<file path="config.mk">
export PLATFORM = ihp-sg13g2
export DESIGN_NAME = serial_sub4
export DESIGN_NICKNAME = d
export VERILOG_FILES = /design/src/rtl/serial_sub4.sv
export SDC_FILE = /design/constraint.sdc
export NUM_CORES = 1
export LEC_CHECK = 0
export CORE_AREA = 35 35 98 101
export CTS_CLUSTER_DIAMETER = 40
export DETAILED_ROUTE_END_ITERATION = 8
export DIE_AREA = 0 0 133 136
export DONT_BUFFER_PORTS = 1
export PLACE_DENSITY = 0.58
export RECOVER_POWER = 25
export SLEW_MARGIN = 20
export SYNTH_ARGS = -nofsm -noshare
export SYNTH_HDL_FRONTEND = slang
export SYNTH_SLANG_ARGS = --single-unit
export TNS_END_PERCENT = 5
</file>
<file path="constraint.sdc">
create_clock -name clk -period 0.81 [get_ports clk]
set_input_delay 0.081 -clock clk [delete_from_list [all_inputs] [get_ports clk]]
set_output_delay 0.081 -clock clk [all_outputs]
set_load 0.01 [all_outputs]
</file>
<file path="src/rtl/serial_sub4.sv">
// Bit-serial subtractor: diff = a - b - b_in, one bit per clock, LSB first.
// Operands are latched on an accepted start; the result is flagged by a one-cycle done pulse.
module serial_sub4 #(
  parameter int unsigned WIDTH = 4
) (
  input  logic             clk,
  input  logic             reset,
  input  logic             start,
  input  logic [WIDTH-1:0] a,
  input  logic [WIDTH-1:0] b,
  input  logic             b_in,
  output logic             busy,
  output logic             done,
  output logic [WIDTH-1:0] diff,
  output logic             b_out
);

  localparam int unsigned CW = (WIDTH > 1) ? $clog2(WIDTH) : 1;

  typedef enum logic [1:0] {
    IDLE  = 2'd0,
    SHIFT = 2'd1,
    DONE  = 2'd2
  } state_t;

  state_t           state;
  state_t           state_next;
  logic             load;
  logic             last;
  logic [WIDTH-1:0] a_sr;
  logic [WIDTH-1:0] b_sr;
  logic [WIDTH-1:0] res_sr;
  logic [CW-1:0]    count;
  logic             brw;
  logic             d_bit;
  logic             brw_next;

  // One full-subtractor slice on the current LSBs
  assign d_bit    = a_sr[0] ^ b_sr[0] ^ brw;
  assign brw_next = (~a_sr[0] & b_sr[0]) | (~(a_sr[0] ^ b_sr[0]) & brw);
  assign last     = (count == CW'(WIDTH - 1));

  always_ff @(posedge clk) begin
    if (reset) state <= IDLE;
    else       state <= state_next;
  end

  // DONE accepts a new start just like IDLE so ops can run back-to-back
  always_comb begin
    state_next = state;
    load       = 1'b0;
    case (state)
      IDLE: begin
        if (start) begin
          load       = 1'b1;
          state_next = SHIFT;
        end
      end
      SHIFT: begin
        if (last) state_next = DONE;
      end
      DONE: begin
        if (start) begin
          load       = 1'b1;
          state_next = SHIFT;
        end else begin
          state_next = IDLE;
        end
      end
      default: state_next = IDLE;
    endcase
  end

  // Datapath; diff/b_out are captured on the edge entering DONE so they are valid with done
  always_ff @(posedge clk) begin
    if (reset) begin
      busy   <= 1'b0;
      done   <= 1'b0;
      diff   <= '0;
      b_out  <= 1'b0;
      a_sr   <= '0;
      b_sr   <= '0;
      res_sr <= '0;
      count  <= '0;
      brw    <= 1'b0;
    end else begin
      busy <= (state_next == SHIFT);
      done <= (state_next == DONE);
      if (load) begin
        a_sr   <= a;
        b_sr   <= b;
        brw    <= b_in;
        res_sr <= '0;
        count  <= '0;
      end else if (state == SHIFT) begin
        a_sr   <= a_sr >> 1;
        b_sr   <= b_sr >> 1;
        brw    <= brw_next;
        res_sr <= {d_bit, res_sr[WIDTH-1:1]};
        count  <= count + CW'(1);
        if (last) begin
          diff  <= {d_bit, res_sr[WIDTH-1:1]};
          b_out <= brw_next;
        end
      end
    end
  end

endmodule

</file>
<file path="ihp-sg13g2_excerpts/config.mk">
# Some lines of ihp-sg13g2/config.mk
# A value set with ?= is a default, which the design's own settings replace.
export DONT_USE_CELLS += \
sg13g2_lgcp_1 \
sg13g2_sighold \
sg13g2_slgcp_1 \
sg13g2_dfrbp_2
export IO_PLACER_V ?= Metal2
export IO_PLACER_H ?= Metal3
export MIN_ROUTING_LAYER    ?= Metal2
export MAX_ROUTING_LAYER    ?= Metal5
</file>
<file path="ihp-sg13g2_excerpts/tech.lef">
# Some lines of ihp-sg13g2/lef/sg13g2_tech.lef
LAYER Metal1
  TYPE ROUTING ;
  DIRECTION HORIZONTAL ;
  PITCH 0.42 ;
  WIDTH 0.16 ;
END Metal1
LAYER Metal2
  TYPE ROUTING ;
  DIRECTION VERTICAL ;
  PITCH 0.48 ;
  WIDTH 0.20 ;
END Metal2
LAYER Metal3
  TYPE ROUTING ;
  DIRECTION HORIZONTAL ;
  PITCH 0.42 ;
  WIDTH 0.20 ;
END Metal3
LAYER Metal4
  TYPE ROUTING ;
  DIRECTION VERTICAL ;
  PITCH 0.48 ;
  WIDTH 0.20 ;
END Metal4
LAYER Metal5
  TYPE ROUTING ;
  DIRECTION HORIZONTAL ;
  PITCH 0.42 ;
  WIDTH 0.20 ;
END Metal5
# Some lines of ihp-sg13g2/lef/sg13g2_stdcell.lef
SITE CoreSite
  CLASS CORE ;
  SIZE 0.48 BY 3.78 ;
END CoreSite
</file>
<file path="ihp-sg13g2_excerpts/setRC.tcl">
# Some lines of ihp-sg13g2/setRC.tcl
# kohm/um and pF/um, for estimates until the routed wires are extracted.
set_layer_rc -layer Metal2 -resistance 2.53519E-03 -capacitance 1.69121E-04
set_layer_rc -layer Metal3 -resistance 1.54329E-03 -capacitance 1.82832E-04
set_layer_rc -layer Metal4 -resistance 6.31424E-04 -capacitance 1.66454E-04
set_layer_rc -layer Metal5 -resistance 6.84051E-04 -capacitance 8.57431E-05
set_wire_rc -signal -resistance 2.07259E-03 -capacitance 1.73072E-04
set_wire_rc -clock -resistance 2.48603E-03 -capacitance 1.44812E-04
</file>
<file path="ihp-sg13g2_excerpts/cells.lib">
/* An excerpt, not the whole library; the values are those that the flow read. It holds, for a
   selection of cell families, the type with the most instances after synthesis. Some cells of the
   worst setup path after synthesis are included. Some of that path's arcs have their delay table,
   in full. Other cells, attributes and tables are omitted. */
/* ihp-sg13g2/lib/sg13g2_stdcell_typ_1p20V_25C.lib */
library (sg13g2_stdcell_typ_1p20V_25C) {
  delay_model : table_lookup;
  capacitive_load_unit (1,pf);
  leakage_power_unit : "1pW";
  time_unit : "1ns";
  voltage_unit : "1V";
  nom_temperature : 25;
  nom_voltage : 1.2;
  operating_conditions (sg13g2_stdcell_typ_1p20V_25C) {
    process : 1;
    temperature : 25;
    voltage : 1.2;
  }
  lu_table_template (TIMING_DELAY_7x7ds1) {
    variable_1 : input_net_transition;
    variable_2 : total_output_net_capacitance;
  }
  cell (sg13g2_a21oi_1) {
    area : 9.072;
    cell_leakage_power : 114.477;
    pin (Y) {
      direction : "output";
      function : "!((A1*A2)+B1)";
      timing () {
        related_pin : "A1";
        timing_sense : negative_unate;
        timing_type : combinational;
        cell_fall (TIMING_DELAY_7x7ds1) {
          index_1 ("0.0186, 0.0966, 0.174, 0.3294, 0.6408, 1.263, 2.5074");
          index_2 ("0.001, 0.0234, 0.039, 0.0648, 0.108, 0.18, 0.3");
          values ( \
            "0.0394872, 0.134277, 0.198303, 0.303911, 0.480465, 0.77393, 1.26324", \
            "0.0686326, 0.176287, 0.240891, 0.346468, 0.522885, 0.816986, 1.30587", \
            "0.0868663, 0.213236, 0.281434, 0.38842, 0.564757, 0.85844, 1.34795", \
            "0.112125, 0.271752, 0.351187, 0.467424, 0.647851, 0.941855, 1.43065", \
            "0.147382, 0.359059, 0.459309, 0.598676, 0.801644, 1.10879, 1.59943", \
            "0.194549, 0.483526, 0.615471, 0.796653, 1.04631, 1.40214, 1.92879", \
            "0.256659, 0.649864, 0.832757, 1.07519, 1.40579, 1.85542, 2.48437" \
          );
        }
      }
    }
    pin (A1) {
      direction : "input";
      capacitance : 0.00301392;
    }
    pin (A2) {
      direction : "input";
      capacitance : 0.00304949;
    }
    pin (B1) {
      direction : "input";
      capacitance : 0.00287829;
    }
  }
  cell (sg13g2_dfrbpq_1) {
    area : 48.9888;
    cell_leakage_power : 510.516;
    pin (Q) {
      direction : "output";
      function : "IQ";
      timing () {
        related_pin : "CLK";
        timing_sense : non_unate;
        timing_type : rising_edge;
        cell_rise (TIMING_DELAY_7x7ds1) {
          index_1 ("0.0186, 0.0966, 0.174, 0.3294, 0.6408, 1.263, 2.5074");
          index_2 ("0.001, 0.0234, 0.039, 0.0648, 0.108, 0.18, 0.3");
          values ( \
            "0.156312, 0.221556, 0.264872, 0.336742, 0.456284, 0.655461, 0.98727", \
            "0.193883, 0.259702, 0.303134, 0.374646, 0.494267, 0.693571, 1.02603", \
            "0.219552, 0.28525, 0.328671, 0.400172, 0.519756, 0.718981, 1.05283", \
            "0.258003, 0.323679, 0.367198, 0.438686, 0.558207, 0.75734, 1.0894", \
            "0.313349, 0.378983, 0.422406, 0.494019, 0.613563, 0.812697, 1.14462", \
            "0.389671, 0.455303, 0.498808, 0.570266, 0.689911, 0.889149, 1.22102", \
            "0.492522, 0.55849, 0.601935, 0.673454, 0.793027, 0.992345, 1.32417" \
          );
        }
      }
    }
    pin (CLK) {
      direction : "input";
      capacitance : 0.00276968;
    }
    pin (D) {
      direction : "input";
      capacitance : 0.00141962;
    }
    pin (RESET_B) {
      direction : "input";
      capacitance : 0.00508666;
    }
    ff (IQ,IQN) {
      clear : "RESET_B'";
      clocked_on : "CLK";
      next_state : "D";
    }
  }
  cell (sg13g2_nand2_1) {
    area : 7.2576;
    cell_leakage_power : 81.2456;
    pin (Y) {
      direction : "output";
      function : "!(A*B)";
    }
    pin (A) {
      direction : "input";
      capacitance : 0.00288593;
    }
    pin (B) {
      direction : "input";
      capacitance : 0.00297812;
    }
  }
  cell (sg13g2_nor2b_2) {
    area : 12.7008;
    pin (Y) {
      direction : "output";
      function : "!(A+!B_N)";
      timing () {
        related_pin : "B_N";
        timing_sense : positive_unate;
        timing_type : combinational;
        cell_rise (TIMING_DELAY_7x7ds1) {
          index_1 ("0.0186, 0.0966, 0.174, 0.3294, 0.6408, 1.263, 2.5074");
          index_2 ("0.001, 0.0468, 0.078, 0.1296, 0.216, 0.36, 0.6");
          values ( \
            "0.0785573, 0.213982, 0.30378, 0.452294, 0.700361, 1.11411, 1.80351", \
            "0.116584, 0.252127, 0.34221, 0.490906, 0.739416, 1.15316, 1.84362", \
            "0.14183, 0.278166, 0.368214, 0.51686, 0.765546, 1.17908, 1.86885", \
            "0.178896, 0.316831, 0.406917, 0.555457, 0.803968, 1.21797, 1.90772", \
            "0.230183, 0.372619, 0.462722, 0.611102, 0.859727, 1.27363, 1.96328", \
            "0.299348, 0.451771, 0.541562, 0.690273, 0.938432, 1.35275, 2.04218", \
            "0.39223, 0.563752, 0.653312, 0.801278, 1.05065, 1.46385, 2.15312" \
          );
        }
      }
    }
    pin (A) {
      direction : "input";
      capacitance : 0.00567165;
    }
    pin (B_N) {
      direction : "input";
      capacitance : 0.00268047;
    }
  }
}
</file>
; ---- After elaboration in Yosys (flattened, before gate mapping)
; Index checks and enable logic that the tools add are counted.
[classes]
addsub = 1
eq_ne = 5
reduce_logical = 5
bitwise_logic = 8
muxes = 12
[op_table]
columns = op, n
row1 = 4-bit two-way mux, 4
row2 = 2-bit == test (second input constant), 3
row3 = 2-bit one-hot mux with 3 select lines, 1
row4 = 1-bit two-way mux, 5
row5 = 2-bit by 1-bit == test with 1-bit output (second input constant), 2
row6 = 2-bit two-way mux, 2
row7 = 2-bit OR reduction, 2
row8 = 1-bit NOT, 3
row9 = 3-bit AND reduction, 1
row10 = 2-bit by 1-bit adder with 2-bit output (second input constant), 1
row11 = 1-bit bitwise AND, 2
row12 = 2-bit zero test, 1
row13 = 2-bit nonzero test, 1
row14 = 1-bit XOR, 2
row15 = 1-bit OR, 1
[word_totals]
out_inout_bits = 7
reg_bits = 24
inputBits = 12
wordCells = 41

; ---- Depth between registers and ports, before layout
[depth]
word_depth = 6
depth_mapped = 4
depth_no_buf = 4

; ---- Least setup slack after synthesis
; Ideal clock, no wire load.
[synth_path]
path_type = flip-flop to flip-flop
startpoint = reg state[0]
endpoint = reg brw
path_slack_ps = 17
setup_ps = 126
stages_incl_launch_ff = 5
arrival_time_ps = 667
path_buffers = 0
t_required_ps = 684
synth_period_minus_slack_ps = 793
path_cell_list = dfrbpq_1 -> nor2b_2 -> nor2_2 -> a22oi_1 -> a21oi_1
[synth_via]
elab_chain_cells = 4
word_cells_on_any_way = 7
cone_classes = 2 x eq/ne / 2 x mux / 3 x reduce/logical
[synth_lines]
columns = element, line
row1 = start: declaration, 26  ; state_t state;
row2 = start signal: assignment, 45  ; else state <= state_next;
row3 = 2-bit == test / 2-bit zero test (equally long branches), 52  ; case (state)
row4 = 2-bit OR reduction (no line), n/a
row5 = 1-bit two-way mux, n/a
row6 = 1-bit two-way mux / 2-bit nonzero test (equally long branches), n/a
row7 = end signal: assignment, 92  ; brw <= b_in;
row8 = end signal: assignment, 98  ; brw <= brw_next;
row9 = end: declaration, 34  ; logic brw;
; Several ways; a longest one is shown, not always the timed one.
; A chain may end at the register's enable or synchronous reset.

; ---- Worst setup path in the final report
[layout_path]
startpoint = reg state[0]
endpoint = reg a_sr[1]
[layout_via]
elab_chain_cells = 4
word_cells_on_any_way = 7
cone_classes = 2 x eq/ne / 2 x mux / 3 x reduce/logical
[layout_lines]
columns = element, line
row1 = 2-bit == test / 2-bit zero test (equally long branches), 52
row2 = 2-bit OR reduction (no line), n/a
row3 = 1-bit two-way mux, n/a
row4 = 4-bit two-way mux / 2-bit nonzero test (equally long branches), n/a
row5 = end signal: assignment, 96  ; a_sr <= a_sr >> 1;
row6 = end: declaration, 30  ; logic [WIDTH-1:0] a_sr;
; Several ways; a longest one is shown, not always the timed one.

; ---- The excerpt's cells in the synthesized netlist
[synth_cells_by_type]
columns = cell, n, area_um2
row1 = dfrbpq_1, 21, 1028.8
row2 = nand2_1, 21, 152.4
row3 = a21oi_1, 14, 127.0
row4 = nor2b_2, 2, 25.4
row5 = other types (18), 38, 384.3
row6 = total, 96, 1717.9

; ---- Cell delays on the worst setup path before layout
; Ideal clock, no wire load.
[synth_launch]
path_type = flip-flop to flip-flop
launch_clock_arrival_ns = 0.0000
[synth_arcs]
columns = cell, arc, edges, input_slew_ns, load_pF, cell_delay_ns, out_arrival_ns
row1 = dfrbpq_1, CLK to Q, rise to rise, 0.0000, 0.0217, 0.2075, 0.2075
row2 = nor2b_2, B_N to Y, rise to rise, 0.0966, 0.0296, 0.2012, 0.4087
row3 = nor2_2, B to Y, rise to fall, 0.1416, 0.0259, 0.1062, 0.5149
row4 = a22oi_1, B1 to Y, fall to rise, 0.0726, 0.0030, 0.0902, 0.6051
row5 = a21oi_1, A1 to Y, rise to fall, 0.0727, 0.0014, 0.0617, 0.6668
[synth_capture]
arrival_time_ns = 0.6668
t_required_ns = 0.6839
path_slack_ns = 0.0171

==> results.cfg <==
[placement]
gp_congestion = 0.476
port_buffers = 0
placedCellCount = 126
hpwl_um = 2490

[power_and_ir_drop]
p_total_uw = 1970
internal-power_uw = 1650
seq_power_share_pct = 74.1
power.switching_uw = 325
vdd_drop_max_v = 0.00477
switching_share_pct = 16.5
pwr_density_cell_nw_per_um2 = 954
p_leak_uw = 0.113
comb_power_share_pct = 7.7
clock_power_share_pct = 18.2

[global_routing]
grt_pass1_vias = 785
antenna_found_initial = 0
grt_usage_pct = 2.60
grt_max_degree = 18
grt_pass1_wl_um = 4990
grt-ovfl-total = 0

[finish]
antenna_cells = 0
nets = 150
final_cells = 139
syn2layout_area_growth_pct = 20.2
final_layout_size_suffix_gt1_share_pct = 12.9

[synthesis]
syn-cell-area_um2 = 1720
synthTopCellsByCount = dfrbpq_1 (21), nand2_1 (21), a21oi_1 (14)
avgSynthCellArea_um2 = 17.9
synth_cell_type_count = 22
synth_top_area_share_pct = 59.9
ys_warn_count = 1
synth.area.top_cells = dfrbpq_1 (60%), nand2_1 (8.9%), a21oi_1 (7.4%)
yosysSeqAreaShare_pct = 59.9
synth_seq_cells = 21
synth_ff_type = dfrbpq_1
synth_top_cell_by_area = dfrbpq_1
netlist_instances = 96

[detailed_routing]
vias_per_cell = 5.21
wire_per_inst_um = 23.2
vias = 724
drt_iter0_markers = 31
ant_nets = 0
wl_um = 3230
first_pass_iters = 4
drc_errors = 0

[sta]
setup_ws_ns = -0.0133
skew_ns = 0.00677
finalHoldViolCount = 16
timing.hold.ws_ns = -0.0750
rsz0062_at_grt = yes
relSlewSlack_pct = 93.5
worstMarginPinSlew_ns = 0.163
min_period_ns = 0.823
post-route-period-util_pct = 102
finalMaxSlewViolations = 0
drv_fanout = 0
fmax_mhz = 1210
setup_violations = 8

[critical_path]
cp_max_fo = 7
r2r_start = state[0]$_SDFF_PP0_
critPathCaptureType = register
critPathArrivalTime_ns = 0.90
start_kind = register
crit_required_ns = 0.89
r2r-end = a_sr[1]$_SDFFE_PP0P_
r2r_cells = 5
startpoint = state[0]$_SDFF_PP0_
critical_path_class = reg2reg
r2r_slack_ns = -0.01

[die]
nWellTaps = 0
die-area_um2 = 18100
fp.dieH_um = 136
num_io_pins = 19
coreArea_um2 = 3800
chipWidth_um = 133
rows = 16
start_util_pct = 45.2

[clocking]
htreeDepth = 2
cts_tree = done
cts.clk_slew.worst_paths_ns = 0.07
clock_latency_ns = 0.20
clock-sinks = 21
cts_root_buf = buf_2
numCtsBuffers = 5
cts_buffer_depth = 2

[run]
cap_violations = 0

[outcome]
violations = negative hold slack, negative setup slack
status = finished, violations left

[hold_path]
worstHoldStart = reset
hold_depth = 1
min_to = a_sr[2]$_SDFFE_PP0P_
hp-class = in2reg
## routing by layer
layer	up-vias	GRT usage, %	wire, um
Metal1	403	-	-
Metal5	-	0	0
Metal4	0	0	47
Metal3	8	4.51	1490
Metal2	313	6.06	1690
## sequential cells by signal (all words and copies together) (netlist names)
register  count
a_sr          4
b_out         1
b_sr          4
brw           1
count         2
diff          4
res_sr        3
state         2
## power groups by stage
stage	logic (uW)	registers, uW	clock network [uW]
2_1_floorplan	104	1480	0
3_3_place_gp	137	1480	0
3_5_place_dp	138	1480	0
4_1_cts	149	1460	373
5_1_grt	170	1460	415
6_report	151	1460	359
## worst max-delay path by stage
stage | endpoint | slack, ns
3_5_place_dp | a_sr[1]$_SDFFE_PP0P_ | -0.05
6_report | a_sr[1]$_SDFFE_PP0P_ | -0.01
5_1_grt | a_sr[3]$_SDFFE_PP0P_ | -0.09
2_1_floorplan | brw$_SDFFE_PP0P_ | 0.02
4_1_cts | a_sr[1]$_SDFFE_PP0P_ | -0.04
3_3_place_gp | a_sr[2]$_SDFFE_PP0P_ | -0.02
## cell usage in the layout, fill, tap and decap left out, types with 2 or more instances in the layout
cell and count:
nand2b_1 2, xnor2_1 3, tiehi 21, a21oi_1 12, nor2b_2 2, buf_1 16, dfrbpq_1 20, a22oi_1 9
buf_2 6, nand2_1 18, a21oi_2 2, nand2_2 4, nor2_1 9, inv_1 4
## logic make-up (layout without fill, tap and decap cells)
logic type             after synthesis  count (layout)  share of synthesized area, %
AO/OA/AOI/OAI                       25              25                          14.7
XOR/XNOR                             4               4                          3.38
buffers and inverters                5              28                          3.06
flip-flops                          21              21                          59.9
other                                1              21                         0.422
AND/OR/NAND/NOR                     40              40                          18.6
## critical path, cell delays in order, from the launching register on
cell      delay [ns]
dfrbpq_2        0.22
nor2b_2         0.11
nor2_2          0.15
buf_8           0.12
nand2_2         0.05
a21oi_1         0.06
## stage by stage
stage / utilization, % / instance area (um^2) / worst slack [ns] / setup TNS, ns / hold slack [ns]
6_report: 54.3 / 2060 / -0.0133 / -0.0638 / -0.0750
5_1_grt: 54.3 / 2060 / -0.0912 / -1.22 / -0.106
4_1_cts: 54.1 / 2060 / -0.0370 / -0.185 / -0.0737
3_5_place_dp: 50.9 / 1930 / -0.0460 / -0.256 / 0.147
3_3_place_gp: 50.9 / 1930 / -0.0182 / -0.0450 / 0.145
2_1_floorplan: - / 1860 / 0.0171 / 0 / 0.209
## final cells by class
type / count / area (um^2)
Sequential cell: 21 / 1030
Multi-Input combinational cell: 69 / 651
Timing Repair Buffer: 19 / 163
Clock inverter: 3 / 16.3
Inverter: 1 / 5.44
Fill cell: 226 / 1740
Clock buffer: 5 / 45.4
Tie cell: 21 / 152
## repair_timing
item / CTS / global route
hold endpoints to repair: 16 / 16
setup endpoints to repair: 18 / 21
setup buffers: 5 / 0
pin swaps: 4 / 2
gates resized for setup: 5 / 2
Note: power is estimated with default switching activity, not from simulation.
